===== config.mk =====
export PLATFORM = ihp-sg13g2
export DESIGN_NAME = phase_sequencer
export DESIGN_NICKNAME = d
export VERILOG_FILES = /design/src/rtl/phase_sequencer.sv
export SDC_FILE = /design/constraint.sdc
export NUM_CORES = 1
export LEC_CHECK = 0
export CELL_PAD_IN_SITES_DETAIL_PLACEMENT = 1
export CELL_PAD_IN_SITES_GLOBAL_PLACEMENT = 2
export CORE_MARGIN = 20
export CORE_UTILIZATION = 41
export DETAILED_ROUTE_END_ITERATION = 8
export DONT_BUFFER_PORTS = 1
export GPL_TIMING_DRIVEN = 0
export PLACE_DENSITY = 0.87
export SYNTH_ARGS = -nofsm -noshare
export SYNTH_HDL_FRONTEND = slang
export SYNTH_SLANG_ARGS = --single-unit

===== constraint.sdc =====
create_clock -name clk -period 1.7 [get_ports clk]
set_clock_uncertainty 0.2 [all_clocks]
set_input_delay 0.17 -clock clk [delete_from_list [all_inputs] [get_ports clk]]
set_output_delay 0.17 -clock clk [all_outputs]
set_load 0.005 [all_outputs]

===== src/rtl/phase_sequencer.sv =====
// CPU phase sequencer: one-hot fetch/execute phase generator with run/stop/single
// control, a sticky overrun trap and a completed-instruction counter.
module phase_sequencer #(
  parameter int MAXPHASE = 6,
  parameter int ICW      = 12
) (
  input  logic           clk,
  input  logic           reset_n,
  input  logic           start,
  input  logic           stop,
  input  logic           single,
  input  logic           done,
  output logic           fetch_ck,
  output logic           fetch_stb,
  output logic           ck1,
  output logic           ck2,
  output logic           ck3,
  output logic           ck4,
  output logic           ck5,
  output logic           ck6,
  output logic           stb1,
  output logic           stb2,
  output logic           stb3,
  output logic           stb4,
  output logic           stb5,
  output logic           stb6,
  output logic           running,
  output logic           overrun,
  output logic [ICW-1:0] icount
);

  // State k: 0 = HALT, 1 = F_CK, 2 = F_STB, 2N+1 = EN_CK, 2N+2 = EN_STB.
  localparam logic [3:0] S_HALT     = 4'd0;
  localparam logic [3:0] S_F_CK     = 4'd1;
  localparam logic [3:0] S_F_STB    = 4'd2;
  localparam logic [3:0] S_LAST_STB = 4'(2 * MAXPHASE + 2);

  logic [3:0]     r_state;
  logic [3:0]     w_next;
  logic [14:1]    r_phase;
  logic [14:1]    w_phase;
  logic           r_running;
  logic           w_running;
  logic           r_overrun;
  logic [ICW-1:0] r_icount;
  logic           w_is_ck;
  logic           w_is_stb;
  logic           w_accept;
  logic           w_overrun_set;

  // State register plus the phase/running flags registered from the next state.
  always_ff @(posedge clk) begin
    if (!reset_n) begin
      r_state   <= S_HALT;
      r_phase   <= '0;
      r_running <= 1'b0;
    end else begin
      r_state   <= w_next;
      r_phase   <= w_phase;
      r_running <= w_running;
    end
  end

  // Classify the current state and decide the next one.
  always_comb begin
    w_is_ck       = (r_state >= 4'd3) && r_state[0] && (r_state < S_LAST_STB);
    w_is_stb      = (r_state >= 4'd4) && !r_state[0];
    w_accept      = w_is_ck && done;
    w_overrun_set = (r_state == S_LAST_STB);
    w_next        = S_HALT;
    if (r_state == S_HALT) begin
      if (start && !stop) begin
        w_next = S_F_CK;
      end else begin
        w_next = S_HALT;
      end
    end else if ((r_state == S_F_CK) || (r_state == S_F_STB)) begin
      w_next = r_state + 4'd1;
    end else if (w_accept) begin
      if (stop || single) begin
        w_next = S_HALT;
      end else begin
        w_next = S_F_CK;
      end
    end else if (w_is_ck) begin
      w_next = r_state + 4'd1;
    end else if (w_is_stb && (r_state < S_LAST_STB)) begin
      w_next = r_state + 4'd1;
    end else begin
      w_next = S_HALT;
    end
  end

  // Decode the next state into one-hot phase enables so outputs land with the state.
  always_comb begin
    w_phase = '0;
    for (int k = 1; k <= 14; k++) begin
      w_phase[k] = (w_next == 4'(k));
    end
    w_running = (w_next != S_HALT);
  end

  // Instruction counter and sticky overrun trap (cleared by the next start).
  always_ff @(posedge clk) begin
    if (!reset_n) begin
      r_icount  <= '0;
      r_overrun <= 1'b0;
    end else begin
      if (w_accept) begin
        r_icount <= r_icount + ICW'(1);
      end else begin
        r_icount <= r_icount;
      end
      if (w_overrun_set) begin
        r_overrun <= 1'b1;
      end else if ((r_state == S_HALT) && (w_next == S_F_CK)) begin
        r_overrun <= 1'b0;
      end else begin
        r_overrun <= r_overrun;
      end
    end
  end

  assign fetch_ck  = r_phase[1];
  assign fetch_stb = r_phase[2];
  assign ck1       = r_phase[3];
  assign stb1      = r_phase[4];
  assign ck2       = r_phase[5];
  assign stb2      = r_phase[6];
  assign ck3       = r_phase[7];
  assign stb3      = r_phase[8];
  assign ck4       = r_phase[9];
  assign stb4      = r_phase[10];
  assign ck5       = r_phase[11];
  assign stb5      = r_phase[12];
  assign ck6       = r_phase[13];
  assign stb6      = r_phase[14];
  assign running   = r_running;
  assign overrun   = r_overrun;
  assign icount    = r_icount;

endmodule


# ---- After elaboration in Yosys (flattened, before gate mapping)
# Cells that the tools add are included.
# Widths: inputs -> output; s select.
dict set report totals {
  output_inout_bits 28
  regBits 32
  inputBits 6
}
dict set report op_classes {
  reduce_logical 14
  add_sub_neg 2
  mux 9
  n_eq_ne 17
  order_cmp 3
}
# cell n
set op_table {}
lappend op_table {{$eq 4x4->1 const B} 8}
lappend op_table {{$mux 4} 5}
lappend op_table {{$eq 4x3->1 const B} 4}
lappend op_table {{$add 12x1->12 const B} 1}
lappend op_table {{$eq 4x2->1 const B} 3}
lappend op_table {{$eq 4x1->1 const B} 2}
lappend op_table {{$logic_and 1x1->1} 7}
lappend op_table {{$add 4x1->4 const B} 1}
lappend op_table {{$ge 4x2->1 const B} 1}
lappend op_table {{$ge 4x3->1 const B} 1}
lappend op_table {{$logic_not 4->1} 1}
lappend op_table {{$lt 4x4->1 const B} 1}
lappend op_table {{$mux 1} 4}
lappend op_table {{$reduce_bool 4->1} 1}
lappend op_table {{$logic_not 1->1} 2}
lappend op_table {{$logic_or 1x1->1} 2}
lappend op_table {{$reduce_bool 2->1} 1}

# ---- Logic depth before layout (Yosys ltp)
# Gate-level depths: netlist (run 1).
dict set report logic_depth {
  word_depth 12
  depth_mapped 5
  mapped_depth_nobuf 4
}

# ---- Least setup slack after synthesis (run 1)
# Ideal clock, no wire load.
dict set report synth_path {
  path_kind {reg-to-reg}
  from {register r_state[2]}
  to {register r_icount[8], in the netlist icount[8]}
  period_less_slack_ps 1234
  arrival_time_ps 912
  stages_incl_launch_ff 6
  path_slack_ps 466
  n_path_buf 1
  setup_time_ps 122
  required_ps 1378
  cell_sequence {dfrbpq_1 > buf_16 > and3_2 > nor4_2 > nor2b_1 > mux2_1}
}
dict set report synth_via {
  elab_chain_len 4
  elab_cells_between_ends 5
  classes_between {order compare (2); reduce/logical (3)}
}
# element line
set synth_rtl {}
lappend synth_rtl {{from (decl)} 38} ;# logic [3:0] r_state;
lappend synth_rtl {{from (signal assigned)} 58} ;# r_state <= w_next;
lappend synth_rtl {{$ge 4x2->1} 66} ;# w_is_ck = (r_state >= 4'd3) && r_state[0] && (r_state < S_LAST_STB);
lappend synth_rtl {{$logic_and 1x1->1} 66}
lappend synth_rtl {{$logic_and 1x1->1 *} 66}
lappend synth_rtl {{$logic_and 1x1->1 *} 68} ;# w_accept = w_is_ck && done;
lappend synth_rtl {{to (signal assigned)} 110} ;# r_icount <= r_icount + ICW'(1);
lappend synth_rtl {{to (signal assigned)} 112} ;# r_icount <= r_icount;
lappend synth_rtl {{to (decl)} 45} ;# logic [ICW-1:0] r_icount;
# Mark *: on every way between the ends. The rest lies on a longest branch, timed or not.
# A chain may end at the register's enable or synchronous reset.

# ---- Worst setup path after layout (run 1)
# Ends and elaborated chain as after synthesis.

==> results.cfg, run 1 <==
[synth]
seq_area_frac_synth_pct = 53.90
syn_inst = 165
synth_comb_area_leader = simple AND/OR/NAND/NOR gates
synth_flop_cell = dfrbpq_1
synth_area_leader_cell = dfrbpq_1
synth_area_um2 = 2908
synth_warnings = 1
yosysMostFrequentCell = dfrbpq_1
synth_area_leaders = dfrbpq_1 54%, nor2_1 6.7%, nor3_1 4.1%, mux2_1 3.1%, and2_1 2.5%
synthSimpleGateAreaFrac_pct = 27.01
yosys.area.top_type_share_pct = 53.90
synth_compound_area_share_pct = 8.419
ys_ff_latch = 32
synthDistinctLibCells = 33
synth_area_per_cell_um2 = 17.63
synth-xor-area-share_pct = 2.495
synthMuxAreaShare_pct = 3.119
synth_common_cells = 32 x dfrbpq_1, 27 x nor2_1, 13 x nor3_1

[sta]
fmax_mhz = 639.8
tightestPinTransition_ns = 0.4307
fin_crit_ns = 1.563
min_period_over_period_pct = 91.94
slew_headroom_pct = 82.82
fin_hold_ws_ns = 0.005262
drv_slew = 0
rsz0062_at_grt = false
setup_viol = 0
setup-tns-final_ns = 0
hold_viol_final = 0
drv_fanout = 0

[finish]
layout.cells.non_filler = 214
nets = 222
fin_util_pct = 50.20
n_antenna_cell = 0
area_growth_pct = 15.10
fin_area_um2 = 3348
fillers = 467
drive_gt1_share_pct = 10.75

[power]
pwr-share-comb_pct = 12.1
leakagePower_nw = 198.0
power.switching_mw = 0.3100
internal_power_mw = 1.320
pwr-share-clk_pct = 21.8
vdd_drop_max_v = 0.002989
p_seq_share_pct = 66.1
p_sw_share_pct = 19.01
power_density_nw_per_um2 = 487.1

[worst_setup_path]
worst-setup-path-type = reg -> reg
worst_setup_path_end_kind = flop
worstPathRequired_ns = 1.60
cp.arrival_ns = 1.47
crit_path_max_incr_delay_ns = 0.27
startpoint_type = flop
crit_buf_inv = 2
worstSetupStartpoint = r_state[2]
crit_fanout = 8
cp_slowest_cell = nor4_2
worstPathCellList = buf_16 > buf_1 > and3_2 > nor4_2 > nor2b_1 > mux2_1
r2r_start = r_state[2]
crit_family = simple AND/OR/NAND/NOR gates

[clock_tree]
cts.clk_slew.worst_paths_ns = 0.04
post_cts_resized = 0
cts_tree = done
cts_max_level = 3
numCtsBuffers = 9
clock_sinks = 32
clk_path_buf_depth = 2
clock_tree.root_cell = buf_4
clk_latency_ns = 0.22

[die]
initial_core_util_pct = 43.62
dieArea_um2 = 15430
num_rows = 21
n_tap_cell = 0
core-area_um2 = 6668
io_pins = 34
die_h_um = 124.2
die_w_um = 124.2

[job]
cap_violations = 0

[routing]
wl_um = 5666
dr.pass1.iters = 3
drt_first_iter_violations = 82
wl_per_cell_um = 26.48
antenna_left = 0
drcViolationCount = 0
viasPerCell = 5.701
vias = 1220

[placement]
portBuffers = 0
gp_congestion = 0.5072
dp_hpwl_um = 4552
dpl_cell_area_um2 = 3184
dp_cells = 203

[run_status]
status = complete, no violations

[global_routing]
grt-ovfl-total = 0
grt_max_degree = 9
grt_pass1_vias = 1327
grtUsageTotal_pct = 5.265
antenna_found_initial = 0
grt_pass1_wl_um = 8798

[hold_path]
hold_class = in -> reg
min_from = done
cells by family (layout without fill, tap and decap cells):
group           Yosys count  after routing
flops                    32             32
buf+inv                  14             32
xor+xnor                  5              5
other cells               1             32
compound gates           23             23
simple gates             85             85
mux                       5              5
layout by cell type, fill, tap and decap left out, drive strengths merged:
| master | netlist | layout |
|---|---|---|
| a21o | 4 | 4 |
| a21oi | 8 | 8 |
| a221oi | 2 | 2 |
| a22oi | 2 | 2 |
| and2 | 8 | 8 |
| and3 | 4 | 4 |
| and4 | 1 | 1 |
| buf | 7 | 23 |
| dfrbpq | 32 | 32 |
| dlygate4sd3 | 0 | 2 |
| inv | 7 | 7 |
| mux2 | 5 | 5 |
| nand2 | 8 | 8 |
| nand2b | 2 | 2 |
| nand3 | 6 | 6 |
| nand3b | 1 | 1 |
| nand4 | 1 | 1 |
| nor2 | 27 | 27 |
| nor2b | 5 | 5 |
| nor3 | 15 | 15 |
| nor4 | 5 | 5 |
| o21ai | 7 | 7 |
| or2 | 2 | 2 |
| tiehi | 1 | 32 |
| xnor2 | 5 | 5 |
registers in the layout, summed over array words and instances, names as in the netlist:
register and count:
running 1, overrun 1, r_phase 14, icount 12, r_state 4
through the flow:
stage | worst slack [ns] | power (mW)
3_3_place_gp | 0.3421 | 1.263
2_1_floorplan | 0.4662 | 1.224
5_1_grt | 0.06621 | 1.695
3_5_place_dp | 0.1233 | 1.281
6_report | 0.1370 | 1.631
4_1_cts | 0.1452 | 1.646
worst min-delay path, cell delays in order:
cell	delay (ns)
nand3_1	0.04
nor4_2	0.07
nand3_1	0.06
a21oi_1	0.06
routing by layer:
layer	wire (um)	GRT usage, %	up-vias
Metal4	4	0	0
Metal2	3152	13.70	557
Metal1	-	-	661
Metal5	0	0	-
Metal3	2509	8.065	2
path summary, 6_finish.rpt:
kind	end	slack, ns	cells past startpoint
worst min register to register	overrun	0.16	2
worst min-delay path	icount[11]	0.005	4
worst max register to register	icount[8]	0.14	6
worst max-delay path	icount[8]	0.14	6
power groups by stage:
stage                     combinational, mW  sequential [mW]  clock (mW)
after floorplan                       0.142             1.08           0
after global placement                0.174             1.09           0
after detailed placement              0.192             1.09           0
after CTS                             0.196             1.08       0.372
after global routing                  0.220             1.08       0.396
final                                 0.198             1.08       0.355
final cells by class:
type | count | area [um^2] | area share [%]
plain buffers | 7 | 101.6 | 3.035
clock buffers | 9 | 130.6 | 3.902
inverters | 7 | 38.10 | 1.138
multi-input cells | 118 | 1194 | 35.66
flip-flops and latches | 32 | 1568 | 46.83
tie cells | 32 | 232.2 | 6.938
repair buffers | 9 | 83.46 | 2.493
what timing repair did:
item,4_1_cts,5_1_grt
hold buffers,2,0
hold endpoints to repair,3,0
setup buffers,0,0
endpoints found under the setup margin,0,0
Note: power is estimated with default switching activity, not from simulation.
==> run 2: changes to the inputs <==
Settings changed: CORE_MARGIN 20 to unset.
Clock period 1.7 ns to 1.51 ns, I/O delays scaled along.
==> results.cfg, run 2 (synthesis results as in run 1) <==
[run_status]
status = complete, no violations

[global_routing]
antenna_found_initial = 0
grt.busiest_layer = Metal2
use_metal2_pct = 15.10
metal3_usage_pct = 9.250
use_metal4_pct = 0
grt_pass1_vias = 1316
grt-ovfl-total = 0
grt_max_degree = 9
grtUsageTotal_pct = 5.914
grt_pass1_wl_um = 8726

[sta]
rsz0062_at_grt = false
hold_viol_final = 0
drv_slew = 0
slew_headroom_pct = 87.47
fin_crit_ns = 1.412
fmax_mhz = 708.3
setup_viol = 0
drv_fanout = 0
tightestPinTransition_ns = 0.3143
min_period_over_period_pct = 93.49

[die]
num_rows = 21
die_h_um = 119.2
initial_core_util_pct = 43.87
die_w_um = 119.2
core-area_um2 = 6630
n_tap_cell = 0
dieArea_um2 = 14210
io_pins = 34

[clock_tree]
clock_tree.root_cell = buf_4
cts_max_level = 3
cts_tree = done
clock_sinks = 32
clk_path_buf_depth = 2
numCtsBuffers = 9
cts.clk_slew.worst_paths_ns = 0.04
clk_latency_ns = 0.23

[placement]
gp_congestion = 0.4867
dp_cells = 203
dpl_cell_area_um2 = 3184
dp_hpwl_um = 4374
portBuffers = 0

[worst_setup_path]
cp.arrival_ns = 1.32
cp_slowest_cell = nor4_2
worst_setup_path_end_kind = flop
r2r_end = icount[8]
r2r_slack_ns = 0.1
crit_buf_inv = 2
startpoint_type = flop
crit_family = simple AND/OR/NAND/NOR gates
worstPathCellList = buf_16 > buf_2 > and3_2 > nor4_2 > nor2b_2 > mux2_1
worst-setup-path-type = reg -> reg
crit_path_max_incr_delay_ns = 0.22
crit_fanout = 8
worstPathRequired_ns = 1.41
reg2reg_depth = 6
endpoint = icount[8]
r2r_start = r_state[2]
critical_path_cell_count = 6
worstSetupStartpoint = r_state[2]

[routing]
wl_um = 5655
viasPerCell = 5.826
dr.pass1.iters = 4
drcViolationCount = 0
antenna_left = 0
drt_first_iter_violations = 45
vias = 1270
wl_per_cell_um = 25.94

[hold_path]
hold_class = in -> reg
min_from = single

[job]
cap_violations = 0

[finish]
area_growth_pct = 16.66
top_register = r_phase
n_antenna_cell = 0
multi_input_comb_area_um2 = 1201
final_common_cell = tiehi
drive_gt1_share_pct = 13.76
regArea_um2 = 1569
layout.cells.non_filler = 218
fillers = 464
largest_reg_flops = 14
fin_util_pct = 51.18
nets = 226
most-common-layout-cells = 32 x tiehi, 31 x dfrbpq_1, 26 x nor2_1
fin_area_um2 = 3393

[power]
leakagePower_nw = 192.3
fin_total_pwr_mw = 1.867
vdd_drop_max_v = 0.003571
power_density_nw_per_um2 = 550.2
[run 2: changes by cell type in the layout (fill, tap and decap cells not counted)]
cell	before	now
buf_2	3	7
dfrbpq_1	32	31
dfrbpq_2	0	1
nor2_1	27	26
nor2_2	0	1
nor2b_1	5	4
nor2b_2	0	1
[run 2: power breakdown]
group,internal (mW),switching (mW),total [mW]
combinational,0.0895,0.155,0.245
clock,0.217,0.192,0.410
sequential,1.19,0.0189,1.21
[run 2: worst min-delay path by stage]
stage / end / slack [ns] / depth (start not counted)
5_1_grt: r_state[0] / 0.04 / 3
3_3_place_gp: fetch_ck / 0.11 / 0
2_1_floorplan: r_phase[8] / 0.1 / 2
4_1_cts: r_state[0] / 0.03 / 3
3_5_place_dp: running / 0.11 / 0
6_report: r_state[0] / 0.01 / 3
[run 2: through the flow]
| stage | hold slack, ns | setup slack, ns | TNS [ns] |
|---|---|---|---|
| finish | 0.01313 | 0.09826 | 0 |
| global route | 0.04088 | 0.01050 | 0 |
| CTS | 0.02884 | 0.02046 | 0 |
| detailed placement | 0.1143 | -0.01565 | -0.02690 |
| global placement | 0.1141 | 0.1767 | 0 |
| floorplan | 0.09581 | 0.2762 | 0 |
[run 2: layout make-up]
type                       instances  share of cell area [%]
sequential                        32                   46.26
multi-input combinational        118                   35.40
tie                               32                   6.845
clock buffer                       9                   3.850
timing repair buffer              13                   3.529
buffer                             7                   2.995
inverter                           7                   1.123
[run 2: metal layers]
metal	vias up	wire [um]	part of all wire, %
Metal1	665	-	-
Metal2	591	3103	55
Metal3	14	2525	45
Metal4	0	26	0.46
Metal5	-	0	0
[run 2: what timing repair did]
| item | in CTS | in global routing |
|---|---|---|
| setup buffers | 0 | 4 |
| resized for setup | 0 | 6 |
| pin swaps | 1 | 4 |
| hold buffers | 2 | 0 |
| endpoints found under the setup margin | 1 | 18 |
| hold endpoints to repair | 11 | 0 |
[run 2: worst min-delay path, cell delays in order]
cell,delay (ns)
nor2_1,0.04
a21oi_2,0.15
nor2_1,0.05
==> run 3: changes to the inputs <==
==> constraint.sdc (replaced) <==
create_clock -name clk -period 1.51 [get_ports clk]
set_clock_uncertainty 0.2 [all_clocks]
set_input_delay 0.151 -clock clk [delete_from_list [all_inputs] [get_ports clk]]
set_output_delay 0.151 -clock clk [all_outputs]
set_load 0.02 [all_outputs]
==> results.cfg, run 3 (synthesis results as in run 1) <==
[worst_setup_path]
worstPathRequired_ns = 1.41
cp_slowest_cell = dfrbpq_1
worstSetupStartpoint = icount[0]
worst_setup_path_end_kind = flop
worst-setup-path-type = reg -> reg
endpoint = icount[9]
r2r_slack_ns = 0.07
startpoint_type = flop
crit_fanout = 6
crit_buf_inv = 2
r2r_end = icount[9]
reg2reg_depth = 6
critical_path_cell_count = 6
cpMostUsedCell = buf_1
r2r_start = icount[0]
crit_path_max_incr_delay_ns = 0.30
worstPathCellList = nand3_1 > buf_1 > nor4_2 > buf_1 > nand2_2 > mux2_1
cp.arrival_ns = 1.34
crit_family = simple AND/OR/NAND/NOR gates

[clock_tree]
numCtsBuffers = 9
clk_path_buf_depth = 2
clock_sinks = 32
clock_tree.root_cell = buf_4
cts_max_level = 3
clk_latency_ns = 0.23
cts_tree = done
cts.clk_slew.worst_paths_ns = 0.04

[sta]
worst_slack_ns = 0.07138
min_period_over_period_pct = 95.27
tightestPinTransition_ns = 0.2479
setup_viol = 0
drv_fanout = 0
slew_headroom_pct = 90.11
hold_viol_final = 0
drv_slew = 0
fmax_mhz = 695.1
fin_crit_ns = 1.439
setup-tns-final_ns = 0

[finish]
nets = 231
top_register = r_phase
fillers = 463
n_antenna_cell = 0
area_growth_pct = 17.90
most-common-layout-cells = 32 x dfrbpq_1, 32 x tiehi, 26 x nor2_1
drive_gt1_share_pct = 13.45
largest_reg_flops = 14

[routing]
wl_um = 5700
wl_per_cell_um = 25.56
drt_first_iter_violations = 50
viasPerCell = 5.821
vias = 1298
antenna_left = 0
drcViolationCount = 0
dr.pass1.iters = 4

[die]
core-area_um2 = 6630
num_rows = 21
dieArea_um2 = 14210
initial_core_util_pct = 43.87
n_tap_cell = 0
die_w_um = 119.2
io_pins = 34
die_h_um = 119.2

[placement]
dp_hpwl_um = 4374
portBuffers = 0
gp_congestion = 0.4867
dp_worst_setup_slack_ns = -0.01645

[global_routing]
grt_max_degree = 9
grtUsageTotal_pct = 5.914
grt_pass1_wl_um = 8726
grt-ovfl-total = 0
grt_pass1_vias = 1316
antenna_found_initial = 0

[power]
vdd_drop_max_v = 0.004418
fin_total_pwr_mw = 1.877
power_density_nw_per_um2 = 547.3
leakagePower_nw = 189.3

[hold_path]
hold_class = in -> reg

[run_status]
status = complete, no violations

[job]
cap_violations = 0
[run 3: metal layers]
metal   GRT usage [%]  wire length, um  vias up  part of all wire [%]
Metal1              -                -      677                     -
Metal4              0               93        0                   1.6
Metal3          9.250             2511       28                    44
Metal5              0                0        -                     0
Metal2          15.10             3095      593                    54
[run 3: worst register-to-register path, stage by stage, from the launching register on]
cell	delay (ns)
dfrbpq_1	0.30
nand3_1	0.22
buf_1	0.13
nor4_2	0.14
buf_1	0.14
nand2_2	0.06
mux2_1	0.13
[run 3: how the worst min path moves through the flow]
stage	startpoint	endpoint	slack, ns	cells past startpoint
floorplan	done	r_phase[8]	0.1	2
global placement	done	r_phase[8]	0.12	2
detailed placement	done	r_phase[8]	0.12	2
CTS	single	r_state[0]	0.03	3
global route	single	r_state[0]	0.04	3
finish	single	r_state[0]	0.02	3
[run 3: layout make-up]
class                      count  area, um^2  area share, %
sequential                    32        1568          45.71
multi-input combinational    118        1201          35.03
tie                           32       232.2          6.772
timing repair buffer          18       157.9          4.603
clock buffer                   9       130.6          3.810
buffer                         7       101.6          2.963
inverter                       7       38.10          1.111
[run 3: timing repair]
item,in CTS,in global routing
hold buffers,2,0
gates resized for setup,0,5
setup endpoints to repair,1,18
hold endpoints to repair,11,0
setup buffers,0,9
pin swaps,1,5
[run 3: stage by stage]
| step | instance area [um^2] | utilization [%] | hold slack, ns | cells |
|---|---|---|---|---|
| CTS | 3348 | 50.49 | 0.02884 | 214 |
| detailed placement | 3184 | 48.03 | 0.1164 | 203 |
| floorplan | 3133 | - | 0.09581 | 196 |
| global placement | 3133 | 47.26 | 0.1168 | 196 |
| finish | 3429 | 51.72 | 0.01839 | 223 |
| global route | 3429 | 51.72 | 0.04089 | 223 |
[run 3: power breakdown]
| part | switching, mW | internal, mW |
|---|---|---|
| sequential | 0.0304 | 1.19 |
| combinational | 0.156 | 0.0895 |
| clock | 0.190 | 0.217 |
| total | 0.377 | 1.50 |
